==> config.mk <==
export PLATFORM = ihp-sg13g2
export DESIGN_NAME = obstacle_scheduler
export DESIGN_NICKNAME = d
export VERILOG_FILES = /design/src/rtl/obstacle_pkg.sv /design/src/rtl/spawn_timer.sv /design/src/rtl/obstacle_scheduler.sv
export SDC_FILE = /design/constraint.sdc
export NUM_CORES = 1
export LEC_CHECK = 0
export BUFFER_PORTS_ARGS = -buffer_cell sg13g2_buf_2
export CORE_ASPECT_RATIO = 1.4
export CORE_UTILIZATION = 37
export CTS_CLUSTER_SIZE = 7
export DETAILED_ROUTE_END_ITERATION = 10
export GPL_TIMING_DRIVEN = 0
export PLACE_DENSITY = 0.56
export SETUP_SLACK_MARGIN = 0.15
export SLEW_MARGIN = 20
export SYNTH_ARGS = -nofsm -noshare
export SYNTH_HDL_FRONTEND = slang
export SYNTH_SLANG_ARGS = --single-unit
==> constraint.sdc <==
create_clock -name clock -period 1.5 [get_ports clock]
set_input_delay 0.225 -clock clock [delete_from_list [all_inputs] [get_ports clock]]
set_output_delay 0.225 -clock clock [all_outputs]
set_load 0.02 [all_outputs]
==> src/rtl/obstacle_pkg.sv <==
// ============================================================================
// Module  : obstacle_pkg
// Brief   : Shared types, widths and LFSR helper for the obstacle scheduler.
// Revision: 1.0 - initial release
// ============================================================================
`default_nettype none

package obstacle_pkg;

  localparam int CNT_W  = 9;
  localparam int LFSR_W = 9;

  // x^9 + x^5 + 1 expressed as shift-register tap positions
  localparam int LFSR_TAP_A = 8;
  localparam int LFSR_TAP_B = 4;

  localparam logic [LFSR_W-1:0] DEFAULT_SEED = 9'h1A5;

  typedef enum logic [2:0] {
    ST_IDLE  = 3'd0,
    ST_ARM   = 3'd1,
    ST_COUNT = 3'd2,
    ST_SPAWN = 3'd3,
    ST_HALT  = 3'd4
  } sched_state_t;

  localparam logic [1:0] TYPE_SMALL = 2'd0;
  localparam logic [1:0] TYPE_LARGE = 2'd1;
  localparam logic [1:0] TYPE_BIRD  = 2'd2;

  function automatic logic [LFSR_W-1:0] lfsr_next(input logic [LFSR_W-1:0] cur);
    return {cur[LFSR_W-2:0], cur[LFSR_TAP_A] ^ cur[LFSR_TAP_B]};
  endfunction

endpackage

`default_nettype wire

==> src/rtl/spawn_timer.sv <==
// ============================================================================
// Module  : spawn_timer
// Brief   : Loadable down counter with enable and zero flag; saturates at 0.
// Revision: 1.0 - initial release
// ============================================================================
`default_nettype none

module spawn_timer
  import obstacle_pkg::*;
#(
  parameter int W = CNT_W
) (
  input  logic         clk,
  input  logic         rst,
  input  logic         i_load,
  input  logic [W-1:0] i_load_val,
  input  logic         i_en,
  output logic [W-1:0] o_count,
  output logic         o_zero
);

  logic [W-1:0] r_count;

  always_ff @(posedge clk) begin
    if (rst) begin
      r_count <= '0;
    end else if (i_load) begin
      r_count <= i_load_val;
    end else if (i_en && (r_count != '0)) begin
      r_count <= r_count - W'(1);
    end
  end

  assign o_count = r_count;
  assign o_zero  = (r_count == '0);

endmodule

`default_nettype wire

==> src/rtl/obstacle_scheduler.sv <==
// ============================================================================
// Module  : obstacle_scheduler
// Brief   : Randomised obstacle spawn scheduler with ready/valid handshake.
//           Define OBSTACLE_BIRD_EN to allow bird obstacles (type 2).
// Revision: 1.0 - initial release
// ============================================================================
`default_nettype none

module obstacle_scheduler
  import obstacle_pkg::*;
#(
  parameter int               MIN_GAP   = 40,
  parameter logic [LFSR_W-1:0] LFSR_SEED = DEFAULT_SEED
) (
  input  logic             clock,
  input  logic             reset,
  input  logic             tick,
  input  logic             game_start,
  input  logic             game_over,
  input  logic [1:0]       speed_lvl,
  input  logic             spawn_ready,
  output logic             spawn_valid,
  output logic [1:0]       spawn_type,
  output logic [CNT_W-1:0] gap_count,
  output logic             active,
  output logic [7:0]       spawn_total
);

  localparam logic [CNT_W-1:0] C_MIN_GAP = CNT_W'(MIN_GAP);

  if ((MIN_GAP < 1) || (MIN_GAP > 383)) begin : g_bad_min_gap
    $error("obstacle_scheduler: MIN_GAP out of range 1..383");
  end
  if (LFSR_SEED == '0) begin : g_bad_seed
    $error("obstacle_scheduler: LFSR_SEED must be nonzero");
  end

  sched_state_t      r_state;
  sched_state_t      w_next_state;
  logic [LFSR_W-1:0] r_lfsr;
  logic [1:0]        r_type;
  logic [7:0]        r_total;

  logic              w_load;
  logic              w_cnt_en;
  logic              w_latch_type;
  logic              w_accept;
  logic              w_zero;
  logic [CNT_W-1:0]  w_count;
  logic [CNT_W-1:0]  w_reload;
  logic [1:0]        w_type_map;

  always_ff @(posedge clock) begin
    if (reset) begin
      r_state <= ST_IDLE;
    end else begin
      r_state <= w_next_state;
    end
  end

  // game_over pre-empts every state and suppresses all datapath side effects
  always_comb begin
    w_next_state = r_state;
    w_load       = 1'b0;
    w_cnt_en     = 1'b0;
    w_latch_type = 1'b0;
    w_accept     = 1'b0;
    if (game_over) begin
      w_next_state = ST_HALT;
    end else begin
      case (r_state)
        ST_IDLE, ST_HALT: begin
          if (game_start) begin
            w_next_state = ST_ARM;
          end
        end
        ST_ARM: begin
          w_load       = 1'b1;
          w_next_state = ST_COUNT;
        end
        ST_COUNT: begin
          if (tick) begin
            if (w_zero) begin
              w_latch_type = 1'b1;
              w_next_state = ST_SPAWN;
            end else begin
              w_cnt_en = 1'b1;
            end
          end
        end
        ST_SPAWN: begin
          if (spawn_ready) begin
            w_accept     = 1'b1;
            w_next_state = ST_ARM;
          end
        end
        default: w_next_state = ST_IDLE;
      endcase
    end
  end

  // Max sum 383 + 127 = 510 stays inside 9 bits
  assign w_reload = C_MIN_GAP + ({2'b00, r_lfsr[6:0]} >> speed_lvl);

  spawn_timer #(
    .W (CNT_W)
  ) u_spawn_timer (
    .clk        (clock),
    .rst        (reset),
    .i_load     (w_load),
    .i_load_val (w_reload),
    .i_en       (w_cnt_en),
    .o_count    (w_count),
    .o_zero     (w_zero)
  );

  always_ff @(posedge clock) begin
    if (reset) begin
      r_lfsr <= LFSR_SEED;
    end else if (w_load) begin
      r_lfsr <= lfsr_next(r_lfsr);
    end
  end

  always_comb begin
    w_type_map = TYPE_SMALL;
    case (r_lfsr[8:7])
      2'b10:   w_type_map = TYPE_LARGE;
`ifdef OBSTACLE_BIRD_EN
      2'b11:   w_type_map = TYPE_BIRD;
`else
      2'b11:   w_type_map = TYPE_LARGE;
`endif
      default: w_type_map = TYPE_SMALL;
    endcase
  end

  always_ff @(posedge clock) begin
    if (reset) begin
      r_type  <= TYPE_SMALL;
      r_total <= 8'd0;
    end else begin
      if (w_latch_type) begin
        r_type <= w_type_map;
      end
      if (w_accept) begin
        r_total <= r_total + 8'd1;
      end
    end
  end

  assign spawn_valid = (r_state == ST_SPAWN);
  assign active      = (r_state == ST_COUNT) || (r_state == ST_SPAWN);
  assign spawn_type  = r_type;
  assign gap_count   = w_count;
  assign spawn_total = r_total;

endmodule

`default_nettype wire

==> impl_metrics.tcl, run 1 <==
set metrics [dict create \
    nets 281 \
    hold_buffers 0 \
    crit_top_cell "nand4_1" \
    setup_tns_ns 0 \
    cts_made_buffers 9 \
    synth-simple-area-share 0.2449 \
    num_vias 1505 \
    avgRoutedWirePerCell_um 20.62 \
    cts_root_buf "buf_4" \
    synth_cell_types 32 \
    worstSetupEndpointType "flop" \
    grt_max_degree 9 \
    cts_tree "built" \
    path_clk_slew_ns 0.04 \
    path_max_fanout 6 \
    post-route-util 0.4700 \
    crit_chain "nor2b_2 -> nand4_1 -> nor2_2 -> nand4_1 -> xor2_1 -> nor2_1" \
    ys.warnings.count 1 \
    ff2ff_setup_slack_ns 0.25 \
    max_freq_ghz 0.8004 \
    cap_violations 0 \
    dr.pass1.iters 4 \
    mostFrequentLayoutCells "dfrbpq_1 (30), tiehi (30), buf_2 (28)" \
    leakagePower_nw 283.2 \
    path_buf_inv 0 \
    rsz0062_at_grt "true" \
    globalRoute.totalOverflow 0 \
    status "finished clean" \
    cts.path.max_buffers 2 \
    ys_dominant_reg_cell "dfrbpq_1" \
    synth.area.mux_share 0.06522 \
    crit_path_max_incr_delay_ns 0.24 \
    start_util 0.3854 \
    synthCells 193 \
    viasPerCell 5.513 \
    diodes 0 \
    dp_hpwl_um 4383 \
    r2r_start "r_state[1]" \
    drtAntennaViolNets 0 \
    r2r-end "spawn_total[7]" \
    synth_compound_area_frac 0.1127 \
    cts_sinks 30 \
    cpLargestDelayFamily "simple AND/OR/NAND/NOR gates" \
    worstHoldPathCells 2 \
    dieArea_mm2 0.01637 \
    io_pins 29 \
    drt_iter0_markers 79 \
    required_ns 1.59 \
    slowest_stage "dfrbpq_1" \
    fillers 527 \
    dpl_cell_area_mm2 0.003707 \
    slew_headroom 0.9116 \
    htreeDepth 3 \
    wirelength_um 5630 \
    min-delay-start "game_over" \
    skew_ns 0.005115 \
    drcViolationCount 0 \
    arrival_ns 1.34 \
    netlist_area_mm2 0.003172 \
    tap_cells 0 \
    min_to "r_state[0]" \
    fin_crit_sh 0.8329 \
    core_area_mm2 0.008230 \
    synth_xor_area_frac 0.06865 \
    ys_seq_area_frac 0.4634 \
    powerDensity_mw_per_mm2 419.1 \
    syn_area_per_cell_um2 16.43 \
    ir_drop_mv 4.171 \
    ys_ff_latch 30 \
    hold_viol 0 \
    fp.dieH_um 144.5 \
    numPortBuffers 27 \
    setup_violations 0 \
    grt_pass1_vias 1489 \
    fin_area_mm2 0.003868 \
    dieWidth_um 113.2 \
    holdWs_ns 0.1801 \
    area_growth_pct 21.97 \
    r2r_cells 6 \
    clkLatencyLatePin_ns 0.22 \
    finalWeightedCongestion 0.4480 \
    worstMarginPinSlew_ns 0.2217 \
    antenna_found_initial 0 \
    drv_fanout 0 \
    period_needed_ns 1.249 \
    num_rows 28 \
    synth_comb_area_leader "simple AND/OR/NAND/NOR gates" \
    grt_pass1_wl_um 9079 \
    startpoint_type "flop" \
    drv_slew 0 \
    drive_gt1_frac 0.1648 \
    track_usage 0.05183 \
    path_class "flop to flop" \
    worstHoldPathType "primary input to flop" \
]
## cell type report
class / instances / area [um^2] / area share
timing repair buffer: 40 / 341.1 / 0.08818
sequential: 30 / 1470 / 0.3799
multi-input combinational: 144 / 1562 / 0.4038
buffer: 12 / 101.6 / 0.02627
tie: 31 / 225.0 / 0.05816
inverter: 5 / 27.22 / 0.007036
clock buffer: 9 / 130.6 / 0.03377
clock inverter: 2 / 10.89 / 0.002814
## flip-flops by register name, indices dropped and copies added, names as in the netlist
register	count
r_lfsr	9
u_spawn_timer.o_count	9
spawn_total	8
r_state	3
spawn_type	1
## timing repair
item,CTS,global route
setup buffers,0,2
endpoints found under the setup margin,0,5
resized for setup,0,2
hold endpoints to repair,0,0
## where the power goes
part | total (mW) | internal [mW] | switching [mW]
registers | 1.09 | 1.08 | 0.0111
clock network | 0.411 | 0.223 | 0.188
logic | 0.116 | 0.0493 | 0.0671
## per-layer routing
metal | routed length [um] | GRT usage | vias up
Metal1 | - | - | 826
Metal2 | 3277 | 0.1457 | 649
Metal3 | 2197 | 0.06900 | 30
Metal4 | 154 | 0 | 0
Metal5 | 0 | 0 | -
## cells by family (layout without fill, tap and decap cells)
group,Yosys count,after routing
AOI/OAI and AO/OA,36,36
xor gates and xnor gates,15,15
buffers and inverters,17,68
DFF,30,30
muxes,7,7
other,2,31
and+or+nand+nor,86,86
## worst max-delay path by stage
stage                    start                  endpoint  slack (ns)  cells past startpoint
CTS                 r_state[1]            spawn_total[7]        0.20                      6
global placement     game_over  u_spawn_timer.o_count[6]        0.20                      7
floorplan           r_state[1]            spawn_total[7]        0.33                      6
global route        r_state[1]            spawn_total[7]        0.09                      6
detailed placement   game_over  u_spawn_timer.o_count[6]        0.20                      7
finish              r_state[1]            spawn_total[7]        0.25                      6
## synth_stat cells (2+ instances only)
master    instances  area, um^2
inv_1             5       27.22
nor3_1            5       45.36
a22oi_1           2       21.70
nand2b_1          2       18.14
nor4_1            4       43.55
nand2_1          23       166.9
nand3_1          10       90.72
mux4_1            4       152.4
or4_1             2       29.03
nor2b_1           4       36.29
nand4_1           3       32.66
nor2_2            2       21.77
a221oi_1          3       43.55
nand3b_1          4       50.80
xor2_1            8       116.1
and2_1            5       45.36
a21oi_1          20       181.4
a21o_1            3       38.10
mux2_1            3       54.43
dfrbpq_1         30        1470
nor2_1           17       123.4
buf_4             2       29.03
xnor2_1           7       101.6
o21ai_1           8       72.58
buf_1            10       72.58
## stage by stage
stage                     power [mW]  worst slack (ns)  std cells
final                          1.621            0.2506        273
after global routing           1.692           0.09048        273
after CTS                      1.635            0.1968        271
after detailed placement       1.220            0.2030        260
after global placement         1.215            0.2024        249
after floorplan                1.185            0.3322        222
No activity file was read; power rests on OpenSTA's default activity.
==> run 2, diff against run 1 <==
==> constraint.sdc (replaced) <==
create_clock -name clock -period 1.3 [get_ports clock]
set_input_delay 0.195 -clock clock [delete_from_list [all_inputs] [get_ports clock]]
set_output_delay 0.195 -clock clock [all_outputs]
set_load 0.02 [all_outputs]
==> run 2 against run 1 <==
Compared with the run above: largest power group unchanged; fmax grew 13%; design area is 6.1% higher; via count increased by 3.6%; critical path depth rose by 1; global-route usage is 0.28 points higher; combinational power grew 28%; non-clock buffer count rose by 17; core utilization is 2.9 points higher; clock skew rose by 0.0033 ns; routed wire length up 6.8%; hold slack got worse by 0.035 ns.
==> impl_metrics.tcl, run 2 (same netlist as run 1, synthesis figures left out) <==
set metrics [dict create \
    fp.dieH_um 144.5 \
    period_needed_ns 1.105 \
    antenna_found_initial 0 \
    ff2ff_setup_slack_ns 0.19 \
    grt_max_degree 9 \
    wl_metal2_um 3694 \
    skew_ns 0.008396 \
    io_pins 29 \
    num_rows 28 \
    leakagePower_nw 272.2 \
    hold_viol 0 \
    htreeDepth 3 \
    viasPerCell 5.285 \
    max_freq_ghz 0.9048 \
    slowest_stage "dfrbpq_2" \
    worstMarginPinSlew_ns 0.1990 \
    avgRoutedWirePerCell_um 20.38 \
    drtAntennaViolNets 0 \
    status "finished clean" \
    path_class "flop to flop" \
    crit_chain "and2_1 -> nand3_1 -> buf_4 -> nor3_2 -> nand2_2 -> mux2_1 -> a221oi_1" \
    core_area_mm2 0.008230 \
    min_to "r_state[0]" \
    dieArea_mm2 0.01637 \
    cts.path.max_buffers 2 \
    mostFrequentLayoutCells "buf_1 (36), buf_2 (35), tiehi (30)" \
    slew_headroom 0.9206 \
    area_growth_pct 29.40 \
    start_util 0.3854 \
    arrival_ns 1.20 \
    finalWeightedCongestion 0.4482 \
    worstHoldPathCells 2 \
    dr.pass1.iters 4 \
    wl_metal3_um 2195 \
    r2r_cells 7 \
    grt_pass1_vias 1498 \
    nets 298 \
    cts_root_buf "buf_4" \
    r2r_start "r_state[1]" \
    num_vias 1559 \
    drt_iter0_markers 95 \
    dieWidth_um 113.2 \
    drcViolationCount 0 \
    wl_metal4_um 121 \
    grt_pass1_wl_um 9540 \
    layout_commonest_cell "buf_1" \
    post-route-util 0.4987 \
    crit_path_max_incr_delay_ns 0.22 \
    dpl_cell_area_mm2 0.003709 \
    cts_tree "built" \
    rsz0062_at_grt "true" \
    setup_tns_ns 0 \
    tap_cells 0 \
    diodes 0 \
    min-delay-start "game_over" \
    cap_violations 0 \
    drv_slew 0 \
    powerDensity_mw_per_mm2 476.1 \
    startpoint_type "flop" \
    setup_violations 0 \
    path_max_fanout 6 \
    drive_gt1_frac 0.2305 \
    drv_fanout 0 \
    ir_drop_mv 4.619 \
    track_usage 0.05464 \
    worstSetupEndpointType "flop" \
    cts_sinks 30 \
    r2r-end "u_spawn_timer.o_count[6]" \
    hold_buffers 0 \
    numPortBuffers 27 \
    fin_area_mm2 0.004104 \
    p_total_mw 1.954 \
    dp_hpwl_um 4308 \
    globalRoute.totalOverflow 0 \
    worstHoldPathType "primary input to flop" \
    wirelength_um 6011 \
    cts_made_buffers 9 \
    clkLatencyLatePin_ns 0.23 \
    fin_crit_sh 0.8502 \
    path_clk_slew_ns 0.04 \
    required_ns 1.40 \
]
## run 2: changes by cell type in the layout (fill, tap and decap cells not counted), moves of 3 or more
cell | before | now
nand2_2 | 1 | 4
buf_1 | 22 | 36
dfrbpq_1 | 30 | 23
nand2_1 | 22 | 19
dfrbpq_2 | 0 | 7
buf_2 | 28 | 35
## run 2: layer usage
layer | track usage | part of all wire
Metal2 | 0.1552 | 0.61
Metal3 | 0.07148 | 0.37
Metal4 | 0 | 0.020
Metal5 | 0 | 0
## run 2: critical path, delay by kind of cell (launching register included)
kind                   cells  cell delay, ns
AO/OA/AOI/OAI              1            0.11
multiplexers               1            0.14
flip-flops                 1            0.22
AND/OR/NAND/NOR            4            0.40
buffers and inverters      1            0.10
## run 2: area by class of cell
cell class	instances	area, um^2
multi-input combinational	144	1606
buffer	12	103.4
clock buffer	14	166.9
timing repair buffer	57	482.6
clock inverter	2	10.89
fill	507	4126
tie	31	225.0
sequential	30	1482
inverter	5	27.22
## run 2: report_power, final
part / switching, mW / internal, mW
logic: 0.0834 / 0.0643
clock network: 0.241 / 0.300
registers: 0.0134 / 1.25
## run 2: worst max path at each step
stage          startpoint                        to  slack [ns]
2_1_floorplan  r_state[1]            spawn_total[7]        0.17
3_3_place_gp   r_state[0]  u_spawn_timer.o_count[5]        0.02
3_5_place_dp    game_over  u_spawn_timer.o_count[6]        0.04
4_1_cts         r_lfsr[5]  u_spawn_timer.o_count[5]        0.14
5_1_grt        r_state[1]  u_spawn_timer.o_count[6]        0.08
6_report       r_state[1]  u_spawn_timer.o_count[6]        0.19
## run 2: metrics by stage
stage | hold slack [ns] | std cells | setup slack [ns]
4_1_cts | 0.1300 | 287 | 0.1397
3_3_place_gp | 0.3032 | 249 | 0.01810
3_5_place_dp | 0.3022 | 260 | 0.03974
2_1_floorplan | 0.2537 | 222 | 0.1694
6_report | 0.1455 | 295 | 0.1948
5_1_grt | 0.1220 | 295 | 0.07803
## run 2: repair_timing
action | CTS | global route
endpoints found under the setup margin | 19 | 25
resized for setup | 5 | 16
setup buffers | 11 | 8
pin swaps | 2 | 13
==> run 3, diff against run 2 <==
--- a/config.mk
+++ b/config.mk
@@ -11,7 +11,7 @@
 export CTS_CLUSTER_SIZE = 7
 export DETAILED_ROUTE_END_ITERATION = 10
 export GPL_TIMING_DRIVEN = 0
-export PLACE_DENSITY = 0.56
+export PLACE_DENSITY = 0.68
 export SETUP_SLACK_MARGIN = 0.15
 export SLEW_MARGIN = 20
 export SYNTH_ARGS = -nofsm -noshare
==> run 3 against run 2 <==
Compared with the run above: clock power down 11%; routed wire length up 0.40%; fmax up 0.62%; design area down 0.57%; flip-flop and latch count unchanged; critical path type unchanged; cell count down 0.34%; hold slack worse by 0.0025 ns; sequential power about the same.
==> impl_metrics.tcl, run 3 (same netlist as run 1, synthesis figures left out) <==
set metrics [dict create \
    status "finished clean" \
    drv_fanout 0 \
    r2r_cells 8 \
    dp.cells 260 \
    clkLatencyLatePin_ns 0.22 \
    dieWidth_um 113.2 \
    max_freq_ghz 0.9104 \
    min_to "r_state[0]" \
    cts_tree "built" \
    numPortBuffers 27 \
    dp_hpwl_um 4428 \
    wirelength_um 6035 \
    globalRoute.totalOverflow 0 \
    num_rows 28 \
    core_area_mm2 0.008230 \
    drt_iter0_markers 94 \
    dr.pass1.iters 4 \
    mostFrequentLayoutCells "buf_1 (37), buf_2 (32), tiehi (30)" \
    slew_headroom 0.9203 \
    grt_max_degree 9 \
    finalNonFillerCells 294 \
    worstHoldPathCells 2 \
    drive_gt1_frac 0.2075 \
    nets 302 \
    drcViolationCount 0 \
    fp.dieH_um 144.5 \
    io_pins 29 \
    dieArea_mm2 0.01637 \
    wl_metal2_um 3831 \
    viasPerCell 5.381 \
    hold_viol 0 \
    crit_path_max_incr_delay_ns 0.21 \
    min-delay-start "game_over" \
    worstMarginPinSlew_ns 0.1998 \
    htreeDepth 3 \
    avgRoutedWirePerCell_um 20.53 \
    cap_violations 0 \
    wl_metal3_um 2098 \
    ff2ff_setup_slack_ns 0.20 \
    setup_violations 0 \
    start_util 0.3854 \
    fin_crit_sh 0.8449 \
    track_usage 0.05270 \
    arrival_ns 1.19 \
    post-place-ws_ns 0.009215 \
    setup_tns_ns 0 \
    dpl_cell_area_mm2 0.003709 \
    cts_root_buf "buf_4" \
    slowest_stage "dfrbpq_2" \
    startpoint_type "flop" \
    cts_sinks 30 \
    crit_chain "nor2_2 -> nand3_1 -> buf_4 -> nor3_2 -> buf_1 -> a22oi_1 -> a21o_1 -> a21oi_1" \
    r2r-end "u_spawn_timer.o_count[5]" \
    rsz0062_at_grt "true" \
    antenna_found_initial 0 \
    path_max_fanout 5 \
    path_clk_slew_ns 0.04 \
    powerDensity_mw_per_mm2 462.8 \
    worstHoldPathType "primary input to flop" \
    holdWs_ns 0.1430 \
    post-route-util 0.4958 \
    layout_commonest_cell "buf_1" \
    required_ns 1.40 \
    tap_cells 0 \
    period_needed_ns 1.098 \
    r2r_start "r_state[2]" \
    cts_made_buffers 9 \
    leakagePower_nw 275.7 \
    hold_buffers 0 \
    p_total_mw 1.888 \
    setup_ws_ns 0.2016 \
    fin_area_mm2 0.004081 \
    ir_drop_mv 2.866 \
    area_growth_pct 28.66 \
    worstSetupEndpointType "flop" \
    finalWeightedCongestion 0.4476 \
    drv_slew 0 \
    diodes 0 \
    drtAntennaViolNets 0 \
    path_class "flop to flop" \
    skew_ns 0.004538 \
    cts.path.max_buffers 2 \
    num_vias 1582 \
    grt_pass1_wl_um 9338 \
    topRoutingLayerUsed "Metal4" \
    wl_metal4_um 105 \
    grt_pass1_vias 1547 \
]
## run 3: repair_timing
item,CTS,global route
gates resized for setup,4,13
setup buffers,4,19
pin swaps,5,11
setup endpoints to repair,12,25
## run 3: worst max path at each step
| stage | startpoint | end | slack, ns | depth (start not counted) |
|---|---|---|---|---|
| floorplan | r_state[1] | spawn_total[7] | 0.17 | 6 |
| global placement | game_over | u_spawn_timer.o_count[6] | 0.03 | 7 |
| detailed placement | game_over | u_spawn_timer.o_count[6] | 0.009 | 7 |
| CTS | u_spawn_timer.o_count[0] | u_spawn_timer.o_count[4] | 0.13 | 6 |
| global route | r_state[1] | spawn_total[5] | 0.09 | 7 |
| finish | r_state[2] | u_spawn_timer.o_count[5] | 0.20 | 8 |
## run 3: metal layers
metal,track usage,vias to the layer above
Metal1,-,874
Metal2,0.1510,692
Metal3,0.06788,16
Metal4,0,0
Metal5,0,-
## run 3: area by class of cell
type / count / area (um^2)
clock inverter: 2 / 10.89
buffer: 12 / 103.4
fill: 497 / 4150
sequential: 30 / 1479
multi-input combinational: 144 / 1591
inverter: 5 / 27.22
clock buffer: 9 / 130.6
tie: 31 / 225.0
timing repair buffer: 61 / 513.5
## run 3: critical path: cells and delay by family, from the launching register on
kind	cells	cell delay [ns]
flops	1	0.21
compound gates	3	0.25
buf+inv	2	0.21
simple gates	3	0.30
## run 3: power by group
| part | internal (mW) | switching, mW |
|---|---|---|
| logic | 0.0622 | 0.0814 |
| clock network | 0.257 | 0.222 |
| registers | 1.25 | 0.0135 |
